[config.mk]
export PLATFORM = ihp-sg13g2
export DESIGN_NAME = seven_segment_driver
export DESIGN_NICKNAME = d
export VERILOG_FILES = /design/src/rtl/seven_segment_pkg.sv /design/src/rtl/seven_segment_encode.sv /design/src/rtl/seven_segment_driver.sv
export SDC_FILE = /design/constraint.sdc
export NUM_CORES = 1
export LEC_CHECK = 0
export BUFFER_PORTS_ARGS = -buffer_cell sg13g2_buf_4
export CORE_MARGIN = 25
export CORE_UTILIZATION = 55
export CTS_CLUSTER_DIAMETER = 50
export DETAILED_ROUTE_END_ITERATION = 16
export GPL_TIMING_DRIVEN = 0
export HOLD_SLACK_MARGIN = 0.02
export PLACE_DENSITY = 0.83
export SLEW_MARGIN = 30
export SYNTH_ARGS = -nofsm -noshare
export SYNTH_HDL_FRONTEND = slang
export SYNTH_SLANG_ARGS = --single-unit
[constraint.sdc]
create_clock -name clk -period 3.6 [get_ports clk]
set_clock_uncertainty 0.15 [all_clocks]
set_input_delay 0.54 -clock clk [delete_from_list [all_inputs] [get_ports clk]]
set_output_delay 0.54 -clock clk [all_outputs]
set_load 0.05 [all_outputs]
[src/rtl/seven_segment_pkg.sv]
// -----------------------------------------------------------------------------
// seven_segment_pkg
// Shared definitions for the seven-segment display driver:
//   - active-low segment codes, bit order a..g (bit 6 = a, bit 0 = g)
//   - FSM state enum for the conversion controller
//   - helper that sizes the BCD register for a given binary width
// -----------------------------------------------------------------------------
package seven_segment_pkg;

  localparam logic [6:0] SEG_0     = 7'b0000001;
  localparam logic [6:0] SEG_1     = 7'b1001111;
  localparam logic [6:0] SEG_2     = 7'b0010010;
  localparam logic [6:0] SEG_3     = 7'b0000110;
  localparam logic [6:0] SEG_4     = 7'b1001100;
  localparam logic [6:0] SEG_5     = 7'b0100100;
  localparam logic [6:0] SEG_6     = 7'b0100000;
  localparam logic [6:0] SEG_7     = 7'b0001111;
  localparam logic [6:0] SEG_8     = 7'b0000000;
  localparam logic [6:0] SEG_9     = 7'b0001100;
  localparam logic [6:0] SEG_MINUS = 7'b1111110;
  localparam logic [6:0] SEG_OFF   = 7'b1111111;

  typedef enum logic [1:0] {
    IDLE,
    CONVERT,
    UPDATE
  } state_t;

  // Decimal digits needed for the largest unsigned value of 'width' bits:
  // floor(width * log10(2)) + 1, with log10(2) approximated as 0.30103.
  function automatic int bcd_digits(input int width);
    return (width * 30103) / 100000 + 1;
  endfunction

endpackage

[src/rtl/seven_segment_encode.sv]
// -----------------------------------------------------------------------------
// seven_segment_encode
// Converts one 4-bit BCD digit into an active-low segment code (a..g).
// Codes 10..15 never occur in valid BCD and map to all segments off.
// Ports:
//   bcd  in   4-bit BCD digit
//   seg  out  7-bit active-low segment pattern
// -----------------------------------------------------------------------------
module seven_segment_encode
  import seven_segment_pkg::*;
(
  input  logic [3:0] bcd,
  output logic [6:0] seg
);

  always_comb begin
    case (bcd)
      4'd0:    seg = SEG_0;
      4'd1:    seg = SEG_1;
      4'd2:    seg = SEG_2;
      4'd3:    seg = SEG_3;
      4'd4:    seg = SEG_4;
      4'd5:    seg = SEG_5;
      4'd6:    seg = SEG_6;
      4'd7:    seg = SEG_7;
      4'd8:    seg = SEG_8;
      4'd9:    seg = SEG_9;
      default: seg = SEG_OFF;
    endcase
  end

endmodule

[src/rtl/seven_segment_driver.sv]
// -----------------------------------------------------------------------------
// seven_segment_driver
// Accepts a binary number over a valid/ready handshake, converts it to BCD
// with an iterative double-dabble (one bit per clock), and publishes the
// segment codes for all digits in parallel. A free-running scanner also
// multiplexes the digits onto one segment bus for a common-cathode/anode
// display.
// Ports:
//   clk       in   clock, all logic on the rising edge
//   reset     in   synchronous active-high reset
//   number    in   WIDTH-bit value to display (two's complement if SIGNED=1)
//   in_valid  in   number is valid
//   in_ready  out  driver is idle and will accept number
//   displays  out  DIGITS x 7 active-low segment codes, digit 0 least significant
//   done      out  one-cycle pulse when displays update
//   overflow  out  last value needed more than DIGITS digits (sign included)
//   scan_seg  out  segments of the currently scanned digit
//   scan_sel  out  active-low one-hot enable of the scanned digit
// -----------------------------------------------------------------------------
module seven_segment_driver
  import seven_segment_pkg::*;
#(
  parameter int WIDTH       = 32,
  parameter int DIGITS      = 8,
  parameter int SIGNED      = 0,
  parameter int BLANK_ZEROS = 1,
  parameter int SCAN_DIV    = 50000
) (
  input  logic                   clk,
  input  logic                   reset,
  input  logic [WIDTH-1:0]       number,
  input  logic                   in_valid,
  output logic                   in_ready,
  output logic [DIGITS-1:0][6:0] displays,
  output logic                   done,
  output logic                   overflow,
  output logic [6:0]             scan_seg,
  output logic [DIGITS-1:0]      scan_sel
);

  localparam int ND = bcd_digits(WIDTH);                // BCD digits produced
  localparam int NP = (ND > DIGITS) ? ND : DIGITS;      // padded digit count
  localparam int CW = $clog2(WIDTH + 1);
  localparam int IW = $clog2(NP + 2);                   // holds msd+2
  localparam int SW = (DIGITS > 1) ? $clog2(DIGITS) : 1;
  localparam int DW = (SCAN_DIV > 1) ? $clog2(SCAN_DIV) : 1;

  state_t            state;
  logic [WIDTH-1:0]  bin;
  logic [4*ND-1:0]   bcd;
  logic [4*ND-1:0]   bcd_adj;
  logic [4*NP-1:0]   bcd_pad;
  logic [CW-1:0]     cnt;
  logic              neg;

  logic              is_neg;
  logic [WIDTH-1:0]  mag;
  logic [IW-1:0]     msd;
  logic [IW-1:0]     used;
  logic              ovf;
  logic [DIGITS-1:0][6:0] enc;
  logic [DIGITS-1:0][6:0] next_disp;

  // ---------------------------------------------------------------------------
  // Input magnitude. Negating the most negative value yields 100..0, which is
  // the correct magnitude when read back as unsigned.
  // ---------------------------------------------------------------------------
  assign is_neg = (SIGNED != 0) && number[WIDTH-1];
  assign mag    = is_neg ? (~number + WIDTH'(1)) : number;

  // Double-dabble correction: any BCD digit >= 5 gets +3 before the shift.
  always_comb begin
    // NOTE: default assignment first so every path writes the signal and no
    // latch is inferred.
    bcd_adj = bcd;
    for (int i = 0; i < ND; i++) begin
      if (bcd[4*i +: 4] >= 4'd5) bcd_adj[4*i +: 4] = bcd[4*i +: 4] + 4'd3;
    end
  end

  // Zero-extend the BCD result so every display digit has an encoder input
  // even when the binary width yields fewer digits than the display has.
  always_comb begin
    bcd_pad          = '0;
    bcd_pad[4*ND-1:0] = bcd;
  end

  // Index of the most significant nonzero digit (0 for value 0).
  always_comb begin
    msd = '0;
    for (int i = 0; i < ND; i++) begin
      if (bcd[4*i +: 4] != 4'd0) msd = IW'(i);
    end
  end

  assign used = msd + IW'(1) + IW'(neg);
  assign ovf  = used > IW'(DIGITS);

  for (genvar g = 0; g < DIGITS; g++) begin : g_enc
    seven_segment_encode u_encode (
      .bcd (bcd_pad[4*g +: 4]),
      .seg (enc[g])
    );
  end

  // Display composition: overflow fills with minus; otherwise digits above
  // the msd are blanked (or shown as zeros) and the sign is placed either
  // just above the msd or in the top digit.
  always_comb begin
    next_disp = '1;
    for (int i = 0; i < DIGITS; i++) begin
      if (ovf) begin
        next_disp[i] = SEG_MINUS;
      end else if (BLANK_ZEROS != 0) begin
        if (IW'(i) <= msd)                        next_disp[i] = enc[i];
        else if (neg && (IW'(i) == msd + IW'(1))) next_disp[i] = SEG_MINUS;
        else                                      next_disp[i] = SEG_OFF;
      end else begin
        if (neg && (i == DIGITS - 1)) next_disp[i] = SEG_MINUS;
        else                          next_disp[i] = enc[i];
      end
    end
  end

  // ---------------------------------------------------------------------------
  // Conversion FSM. Accept at edge 0, shift at edges 1..WIDTH, publish at
  // edge WIDTH+1.
  // ---------------------------------------------------------------------------
  always_ff @(posedge clk) begin
    // NOTE: non-blocking assignments for all state so every register samples
    // pre-edge values regardless of statement order.
    if (reset) begin
      state    <= IDLE;
      in_ready <= 1'b1;
      done     <= 1'b0;
      overflow <= 1'b0;
      displays <= {DIGITS{SEG_OFF}};
      bin      <= '0;
      bcd      <= '0;
      cnt      <= '0;
      neg      <= 1'b0;
    end else begin
      done <= 1'b0;
      case (state)
        IDLE: begin
          if (in_valid && in_ready) begin
            state    <= CONVERT;
            in_ready <= 1'b0;
            bin      <= mag;
            neg      <= is_neg;
            bcd      <= '0;
            cnt      <= '0;
          end
        end
        CONVERT: begin
          {bcd, bin} <= {bcd_adj, bin} << 1;
          cnt        <= cnt + CW'(1);
          if (cnt == CW'(WIDTH - 1)) state <= UPDATE;
        end
        UPDATE: begin
          displays <= next_disp;
          overflow <= ovf;
          done     <= 1'b1;
          in_ready <= 1'b1;
          state    <= IDLE;
        end
        default: begin
          state    <= IDLE;
          in_ready <= 1'b1;
        end
      endcase
    end
  end

  // ---------------------------------------------------------------------------
  // Free-running digit scanner. scan_sel and scan_seg are both registered from
  // the same index, so they always refer to the same digit.
  // ---------------------------------------------------------------------------
  logic [SW-1:0] scan_idx;
  logic [DW-1:0] scan_div;

  always_ff @(posedge clk) begin
    if (reset) begin
      scan_idx <= '0;
      scan_div <= '0;
      scan_sel <= ~DIGITS'(1);
      scan_seg <= SEG_OFF;
    end else begin
      if (scan_div == DW'(SCAN_DIV - 1)) begin
        scan_div <= '0;
        scan_idx <= (scan_idx == SW'(DIGITS - 1)) ? '0 : scan_idx + SW'(1);
      end else begin
        scan_div <= scan_div + DW'(1);
      end
      scan_sel <= ~(DIGITS'(1) << scan_idx);
      scan_seg <= displays[scan_idx];
    end
  end

endmodule

==> results.tsv, run 1 <==
metric	value	unit
status	finished clean	
rsz0062_at_grt	no	
n_tap_cell	0	
drv_fanout	0	
final_layout_size_suffix_gt1_share	13.2	%
synth_top_area_share	52.5	%
yosysSeqAreaShare	52.5	%
cts_resized	0	
crit_fanout	8	
fp.dieH	247	um
initial_core_util	56.5	%
die_w	247	um
fin_crit_sh	66.4	%
synth_commonest_cells	dfrbpq_1, nor2_1, nand2_1	
num_rows	51	
drt_pass1_iterations	5	
cp.arrival	2420	ps
antenna_found_initial	0	
clk_pin_slew	20	ps
post_drt_via_cell_ratio	5.88	
grt_pass1_wl	72.6	mm
clock_sinks	229	
fin_area	27300	um^2
synth_area_leaders	dfrbpq_1, nor2_1, a21oi_1	
post-cts-setup-buffers	0	
nets	1808	
grt_pass1_vias	10400	
grt_max_degree	11	
metal2Wirelength	23.8	mm
clk_latency	310	ps
antenna_cells	0	
syn_to_final_growth	27.8	%
synth_cell_types	37	
clockBufferDepth	3	
yosysMostFrequentCell	dfrbpq_1	
max_freq	418	MHz
numPortBuffers	107	
dpl_worst_slack	950	ps
setup-violations-final	0	
slew_viol_final	0	
wl_metal3	20.9	mm
cts_buffers	45	
wl	47.7	mm
ir_worst_vdd	3.58	mV
dpl_cell_area	25100	um^2
post-route-drc-count	0	
synth_top_cell_by_area	dfrbpq_1	
worstMarginPinSlew	444	ps
grt_overflow_total	0	
hold_slack	121	ps
fin_tns_setup	0	ps
vias	10500	
initialDrtViolationCount	881	
netlist_instances	1321	
start_kind	flip-flop	
die_area	61100	um^2
finalWeightedCongestion	0.544	
ys_warn_count	1	
critPathKind	flip-flop to flip-flop	
drv_cap	0	
worst_slack	1210	ps
max_slew_margin	82.3	%
core_area	37800	um^2
syn-mean-instance-area	16.2	um^2
p_leak	859	nW
grt_usage	10.2	%
hpwl	36.4	mm
routedWlPerCell	26.6	um
wl_metal4	2.93	mm
ctsHoldBuffers	0	
ys.flop_type	dfrbpq_1	
finalHoldViolations	0	
synth.cell_area	21400	um^2
root_buffer	buf_8	
hp-class	flip-flop to flip-flop	
utilization	72.2	%
fin_crit	2390	ps
power_density	233	nW/um^2
ys_ff_latch	229	
critPathRequiredTime	3630	ps
h-tree-depth	3	
endpoint_kind	flip-flop	
cts_tree	built	
ant_nets	0	
pin_count	109	
## flip-flops by register name (all words and copies together), names as in the netlist, 3 cells and up
| signal | count |
|---|---|
| scan_sel | 8 |
| cnt | 6 |
| scan_div | 16 |
| bin | 32 |
| bcd | 40 |
| scan_idx | 3 |
| displays | 56 |
| g_enc.u_encode.seg | 56 |
| scan_seg | 7 |
## cells in the final DEF (no fill, tap or decap), types with 20 or more instances in the layout
| cell | count |
|---|---|
| a21o_1 | 21 |
| a21oi_1 | 121 |
| a221oi_1 | 25 |
| a22oi_1 | 61 |
| and2_1 | 20 |
| buf_1 | 148 |
| buf_16 | 41 |
| buf_2 | 40 |
| buf_4 | 121 |
| dfrbpq_1 | 229 |
| inv_1 | 104 |
| nand2_1 | 129 |
| nand2b_1 | 26 |
| nand3_1 | 45 |
| nor2_1 | 165 |
| nor3_1 | 21 |
| o21ai_1 | 82 |
| or2_1 | 20 |
| tiehi | 229 |
| xnor2_1 | 26 |
## worst paths after layout
kind                            start  slack [ps]            to  cells after the start
min          g_enc[7].u_encode.seg[1]         120  displays[50]                      2
max                          state[0]        1210       bin[31]                     13
min reg2reg  g_enc[7].u_encode.seg[1]         120  displays[50]                      2
max reg2reg                  state[0]        1210       bin[31]                     13
## kinds of logic (layout without fill, tap and decap cells)
| group | after synthesis | count (layout) | synth area share (%) |
|---|---|---|---|
| buffers and inverters | 229 | 473 | 7.85 |
| muxes | 18 | 18 | 2.83 |
| other | 1 | 229 | 0.0339 |
| xor gates and xnor gates | 36 | 36 | 2.44 |
| AOI/OAI and AO/OA | 312 | 312 | 14.8 |
| and+or+nand+nor | 496 | 496 | 19.6 |
| DFF | 229 | 229 | 52.5 |
## critical path, stage by stage, from the launching register on
cell and delay, ps:
dfrbpq_1 200, nor2b_1 230, buf_4 170, buf_1 200, buf_4 160, buf_1 210, buf_2 160, buf_1 180
buf_2 140, buf_1 170, nand2_1 100, a21oi_1 90, a21oi_1 50, nor2_1 60
## routing by layer
| metal | share of wire (%) | track usage, % | up-vias |
|---|---|---|---|
| Metal1 | - | - | 5348 |
| Metal5 | 0.19 | 0 | - |
| Metal2 | 50 | 25.4 | 4775 |
| Metal3 | 44 | 15.7 | 400 |
| Metal4 | 6.1 | 0.725 | 13 |
## per-stage QoR
stage          std cells  total power, mW
2_1_floorplan       1549             3.54
3_3_place_gp        1656             3.62
3_5_place_dp        1725             3.64
4_1_cts             1792             6.38
5_1_grt             1793             6.52
6_report            1793             6.38
## final cells by class
class                      instances  area [um^2]
timing repair buffer             177         2060
sequential                       229        11200
multi-input combinational        862         8480
clock inverter                    14         87.1
clock buffer                      53         2140
buffer                           133         1160
fill                            1623        10500
inverter                          96          523
tie                              229         1660
## where the power goes
part | internal, mW | switching, mW | total [mW]
combinational | 0.0770 | 0.171 | 0.248
sequential | 3.37 | 0.0134 | 3.38
clock | 1.90 | 0.847 | 2.75
No activity file was read; power rests on OpenSTA's default activity.
==> inputs of run 2 (changes only) <==
Settings changed: ABC_AREA from default to 1.
Clock period 3.6 ns to 2.5 ns, I/O delays scaled along.
==> results.tsv, run 2 <==
metric	value	unit	change
grt_overflow_total	0		unchanged
finalHoldViolations	0		unchanged
num_rows	50		-2.0%
rsz0062_at_grt	no		
cts_buffers	42		-6.7%
critPathSlowestCell	dfrbpq_1		
max_freq	444	MHz	+6.3%
n_tap_cell	0		unchanged
drv_cap	0		unchanged
h-tree-depth	3		unchanged
worst_path_most_repeated_cell	buf_2		
nFillCells	1578		-2.8%
slowest_delay	200	ps	-30 ps
synth_commonest_cells	dfrbpq_1, nand2_1, o21ai_1		
synth_area_leaders	dfrbpq_1, nand2_1, o21ai_1		
cp_cell_sequence	inv_1 -> o21ai_1 -> nand2_2 -> inv_1 -> buf_4 -> buf_2 -> buf_2 -> buf_4 -> buf_2 -> buf_1 -> buf_2 -> buf_2 -> o21ai_1 -> a21oi_1		
crit_fanout	8		unchanged
start_kind	flip-flop		
routedWlPerCell	25.6	um	-3.7%
hold_slack	112	ps	-8.41 ps
slew_viol_final	0		unchanged
clk_pin_slew	20	ps	about the same
antenna_found_initial	0		unchanged
ys_warn_count	1		unchanged
yosysSeqAreaShare	55.7	%	+3.2 points
numPortBuffers	107		unchanged
fin_crit_sh	90.0	%	+24 points
p_leak	813	nW	-5.4%
fin_crit	2250	ps	-141 ps
pin_count	109		unchanged
clk_latency	300	ps	about the same
hpwl	35.2	mm	-3.4%
vias	10500		-0.45%
drt_pass1_iterations	5		unchanged
syn_to_final_growth	29.2	%	
cp.arrival	2270	ps	-150 ps
yosysMostFrequentCell	dfrbpq_1		
initialDrtViolationCount	719		-18%
syn-mean-instance-area	15.4	um^2	-4.6%
grt_pass1_wl	69.0	mm	-5.0%
cts_tree	built		
die_area	58200	um^2	-4.7%
final_layout_size_suffix_gt1_share	11.5	%	-1.7 points
initial_core_util	55.9	%	-0.59 points
setup-violations-final	0		unchanged
post-route-drc-count	0		unchanged
grt_pass1_vias	10100		-2.1%
nets	1778		-1.7%
power	9.25	mW	+45%
finalWeightedCongestion	0.546		+0.44%
grt_max_degree	11		unchanged
status	finished clean		
clockBufferDepth	3		unchanged
endpoint_kind	flip-flop		
final_cell_mix	dfrbpq_1, tiehi, nand2_1		
netlist_instances	1304		-1.3%
synth_cell_types	28		-24%
grt_usage	10.1	%	-0.048 points
crit_family	buffers and inverters		
ys_ff_latch	229		unchanged
critPathRequiredTime	2510	ps	-1120 ps
post_drt_via_cell_ratio	5.96		+1.4%
hp-class	input pin to flip-flop		
synth_top_cell_by_area	dfrbpq_1		
die_w	241	um	-2.4%
max_slew_margin	82.0	%	-0.28 points
power_density	355	nW/um^2	+52%
clock_sinks	229		unchanged
synth_top_area_share	55.7	%	+3.2 points
ctsHoldBuffers	0		unchanged
ir_worst_vdd	5.98	mV	+67%
wl	45.1	mm	-5.4%
ant_nets	0		unchanged
ys.flop_type	dfrbpq_1		
drv_fanout	0		unchanged
root_buffer	buf_8		
cp_num_buf_inv	10		+2
synth.cell_area	20100	um^2	-5.8%
core_area	36000	um^2	-4.8%
critPathKind	flip-flop to flip-flop		
fp.dieH	241	um	-2.4%
worstMarginPinSlew	451	ps	+6.96 ps
antenna_cells	0		unchanged
## run 2: changes by cell type after synthesis, sizes merged, moves of 12 or more
cell | before | now
a21oi | 123 | 146
a21o | 21 | 3
nor2 | 170 | 103
or2 | 20 | 1
inv | 96 | 129
nand2 | 132 | 231
a22oi | 61 | 49
nor2b | 15 | 42
o21ai | 82 | 172
a221oi | 25 | 13
buf | 133 | 63
mux4 | 14 | 0
and2 | 20 | 7
xnor2 | 26 | 3
## run 2: what timing repair did
action                                  in CTS  in global routing
resized for setup                            2                  4
pin swaps                                    0                  1
endpoints found under the setup margin      24                 29
setup buffers                                0                  5
## run 2: worst paths after layout
path,from,depth (start not counted),slack (ps),end
max,in_ready,14,250,bin[26]
min,number[0],3,110,bin[0]
max reg2reg,in_ready,14,250,bin[26]
min reg2reg,scan_div[0],1,130,scan_div[0]
## run 2: through the flow
step	utilization (%)	setup slack, ps	instance area, um^2	std cells	setup TNS (ps)
4_1_cts	72.1	48.2	26000	1755	0
5_1_grt	72.2	37.5	26000	1761	0
3_3_place_gp	64.8	428	23300	1639	0
6_report	72.2	249	26000	1761	0
2_1_floorplan	-	866	21800	1532	0
3_5_place_dp	65.9	-368	23700	1693	-7750
## run 2: per-layer routing
metal   routed length (um)  vias to the layer above  global-route usage [%]
Metal3               19300                      507                    15.4
Metal1                   -                     5222                       -
Metal2               21900                     4745                    25.0
Metal5                 156                        -                       0
Metal4                3780                       15                    1.23
## run 2: logic make-up (layout without fill, tap and decap cells)
group           count (synthesis)  after routing  share of synthesized area [%]
simple gates                  496            496                           20.0
buf+inv                       192            421                           5.93
compound gates                383            383                           18.1
other cells                     1            229                         0.0360
flops                         229            229                           55.7
xor+xnor                        3              3                          0.216
## run 2: power breakdown
part           internal, mW  switching [mW]
clock network          2.76            1.20
registers              4.88          0.0278
logic                 0.118           0.253
## run 2: worst register-to-register path, delay by kind of cell, from the launching register on
family / cells / stage delay (ps)
buf+inv: 10 / 1280
compound gates: 3 / 320
flops: 1 / 200
simple gates: 1 / 150
## run 2: layout make-up
| class | instances | area, um^2 | share of cell area (%) |
|---|---|---|---|
| plain buffers | 63 | 492 | 1.89 |
| clock buffers | 53 | 2160 | 8.32 |
| clock inverters | 9 | 59.9 | 0.230 |
| inverters | 129 | 702 | 2.70 |
| multi-input cells | 882 | 7720 | 29.7 |
| flip-flops and latches | 229 | 11200 | 43.1 |
| tie cells | 229 | 1660 | 6.39 |
| repair buffers | 167 | 2000 | 7.70 |
==> inputs of run 3 (changes only) <==
Settings changed: PLACE_DENSITY 0.83 to 0.85, SYNTH_HIERARCHICAL from default to 1.
==> results.tsv, run 3 <==
metric	value	unit	change
antenna_found_initial	0		unchanged
switchingPower	1.14	mW	-24%
violations	fanout limit		
wl_metal3	17.2	mm	-11%
ys_warn_count	11		+10
clockBufferDepth	3		unchanged
nets	1679		-5.6%
synth.cell_area	17200	um^2	-15%
critPathKind	flip-flop to flip-flop		
status	finished with violations		
yosysMostFrequentCell	nand2_1		
critPathRequiredTime	2600	ps	+90 ps
critPathSlowestCell	dfrbpq_1		
finalWeightedCongestion	0.558		+2.1%
grt_overflow_total	0		unchanged
drt_pass1_iterations	5		unchanged
post-route-drc-count	0		unchanged
worst_path_most_repeated_cell	nand2_1		
switching_share	16.6	%	+0.57 points
comb_power_share	4.4	%	+0.4 points
synth_commonest_cells	nand2_1, dfrbpq_1, inv_1		
drv_fanout	1		+1
max_slew_margin	84.3	%	+2.3 points
ctsHoldBuffers	0		unchanged
crit_fanout	8		unchanged
hp-class	input pin to flip-flop		
fp.dieH	227	um	-6.1%
wl	39.3	mm	-13%
cts_resized	0		-2
netlist_instances	1233		-5.4%
syn-mean-instance-area	13.9	um^2	-9.8%
largest_reg_flops	56		
synth_top_cell_by_area	dfrbpq_1		
vias	9645		-8.0%
rsz0062_at_grt	no		
seq_power_share	54.1	%	+1.0 points
wl_metal4	2.56	mm	-32%
hold_depth	4		+1
die_w	227	um	-6.1%
top_register	displays		
cp_cell_sequence	buf_1 -> nor2_1 -> nand2_1 -> nor2_1 -> nand2_1 -> inv_1 -> nand2_1 -> nor2_2 -> nand2_1 -> inv_1 -> nand3_1 -> nand2_2 -> o21ai_1 -> nand2_1		
power	6.83	mW	-26%
core_area	30600	um^2	-15%
power_density	305	nW/um^2	-14%
synth_area_leaders	dfrbpq_1, nand2_1, o21ai_1		
finalHoldViolations	0		unchanged
hpwl	30.3	mm	-14%
n_tap_cell	0		unchanged
metal2Wirelength	19.5	mm	-11%
ff2ff_path_depth	14		unchanged
grt_usage	10.0	%	-0.13 points
start_kind	flip-flop		
grt_pass1_vias	9335		-7.9%
worstMarginPinSlew	393	ps	-57.3 ps
min-delay-start	number[8]		
grt_pass1_wl	60.2	mm	-13%
utilization	73.0	%	+0.79 points
fin_crit	1940	ps	-312 ps
worst_slack	561	ps	+312 ps
synth_top_area_share	49.3	%	-6.4 points
post_drt_via_cell_ratio	5.83		-2.2%
numPortBuffers	107		unchanged
r2r_end	displays[8]		
drv_cap	0		unchanged
hold_slack	96.3	ps	-15.9 ps
synth_cell_types	28		unchanged
pin_count	109		unchanged
syn_to_final_growth	30.2	%	
post-cts-setup-buffers	0		unchanged
ant_nets	0		unchanged
clk_pin_slew	30	ps	about the same
clock_sinks	173		-24%
num_rows	46		-8.0%
fin_tns_setup	0	ps	unchanged
nFillCells	1411		-11%
reg2reg_from	bcd[25]		
routedWlPerCell	23.8	um	-7.2%
initialDrtViolationCount	537		-25%
ys.flop_type	dfrbpq_1		
h-tree-depth	5		+2
max_freq	516	MHz	+16%
internal_power	5.69	mW	-27%
final_cell_mix	nand2_1, dfrbpq_1, tiehi		
final_common_cell	nand2_1		
fin_crit_sh	77.5	%	-12 points
holdPathEnd	bin[8]		
slew_viol_final	0		unchanged
setup-violations-final	0		unchanged
cts_tree	built		
root_buffer	buf_8		
cts_buffers	49		+17%
p_leak	669	nW	-18%
endpoint_kind	flip-flop		
ir_worst_vdd	6.86	mV	+15%
die_area	51400	um^2	-12%
clk_latency	390	ps	+90 ps
cp.arrival	2040	ps	-230 ps
reg2reg_slack	560	ps	+310 ps
final_layout_size_suffix_gt1_share	12.5	%	+1.0 points
dpl_worst_slack	513	ps	+881 ps
yosysSeqAreaShare	49.3	%	-6.4 points
clock_power_share	41.6	%	-1.3 points
slowest_delay	190	ps	about the same
ys_ff_latch	173		-24%
grt_max_degree	17		+6
reg_top3	displays (56), bcd (40), bin (32)		
initial_core_util	56.1	%	+0.17 points
antenna_cells	0		unchanged
run 3: kinds of logic (layout without fill, tap and decap cells):
logic type             Yosys count  in the layout  synth area share [%]
AND/OR/NAND/NOR                569            569                  26.8
buffers and inverters          192            442                  7.06
flip-flops                     173            173                  49.3
other                            1            173                0.0423
XOR/XNOR                         8              8                 0.676
AO/OA/AOI/OAI                  290            290                  16.1
run 3: metal layers:
layer   GRT usage (%)  vias to the layer above  share of wire [%]
Metal3           15.7                      390                 44
Metal2           24.7                     4377                 50
Metal4          0.656                       14                6.5
Metal5              0                        -               0.21
Metal1              -                     4864                  -
run 3: layout make-up:
type | count | area, um^2 | area share (%)
Multi-Input combinational cell | 867 | 7480 | 33.5
Sequential cell | 173 | 8480 | 37.9
Clock buffer | 49 | 1500 | 6.72
Timing Repair Buffer | 188 | 2370 | 10.6
Inverter | 142 | 849 | 3.80
Tie cell | 173 | 1260 | 5.61
Clock inverter | 13 | 70.8 | 0.316
Buffer | 50 | 363 | 1.62
run 3: worst max-delay path by stage:
stage / from / end / slack [ps] / cells after the start
finish: bcd[25] / displays[8] / 560 / 14
global placement: bcd[33] / displays[15] / 660 / 10
global route: bcd[9] / displays[36] / 380 / 15
floorplan: scan_div[2] / scan_div[15] / 1010 / 9
detailed placement: reset / bin[31] / 510 / 8
CTS: bcd[25] / displays[8] / 570 / 14
run 3: worst max-delay path, delay by kind of cell, from the launching register on:
kind | cells | cell delay [ps]
buf+inv | 3 | 310
simple gates | 10 | 1080
compound gates | 1 | 110
flops | 1 | 190
run 3: power groups by stage:
stage | combinational, mW | sequential [mW] | clock [mW]
2_1_floorplan | 0.157 | 3.71 | 0
3_3_place_gp | 0.232 | 3.72 | 0
3_5_place_dp | 0.259 | 3.72 | 0
4_1_cts | 0.262 | 3.69 | 2.85
5_1_grt | 0.332 | 3.69 | 3.00
6_report | 0.299 | 3.69 | 2.84
run 3: through the flow:
step           area (um^2)  instances
2_1_floorplan        18400       1405
3_3_place_gp         20000       1512
3_5_place_dp         20400       1567
4_1_cts              22000       1629
5_1_grt              22400       1655
6_report             22400       1655
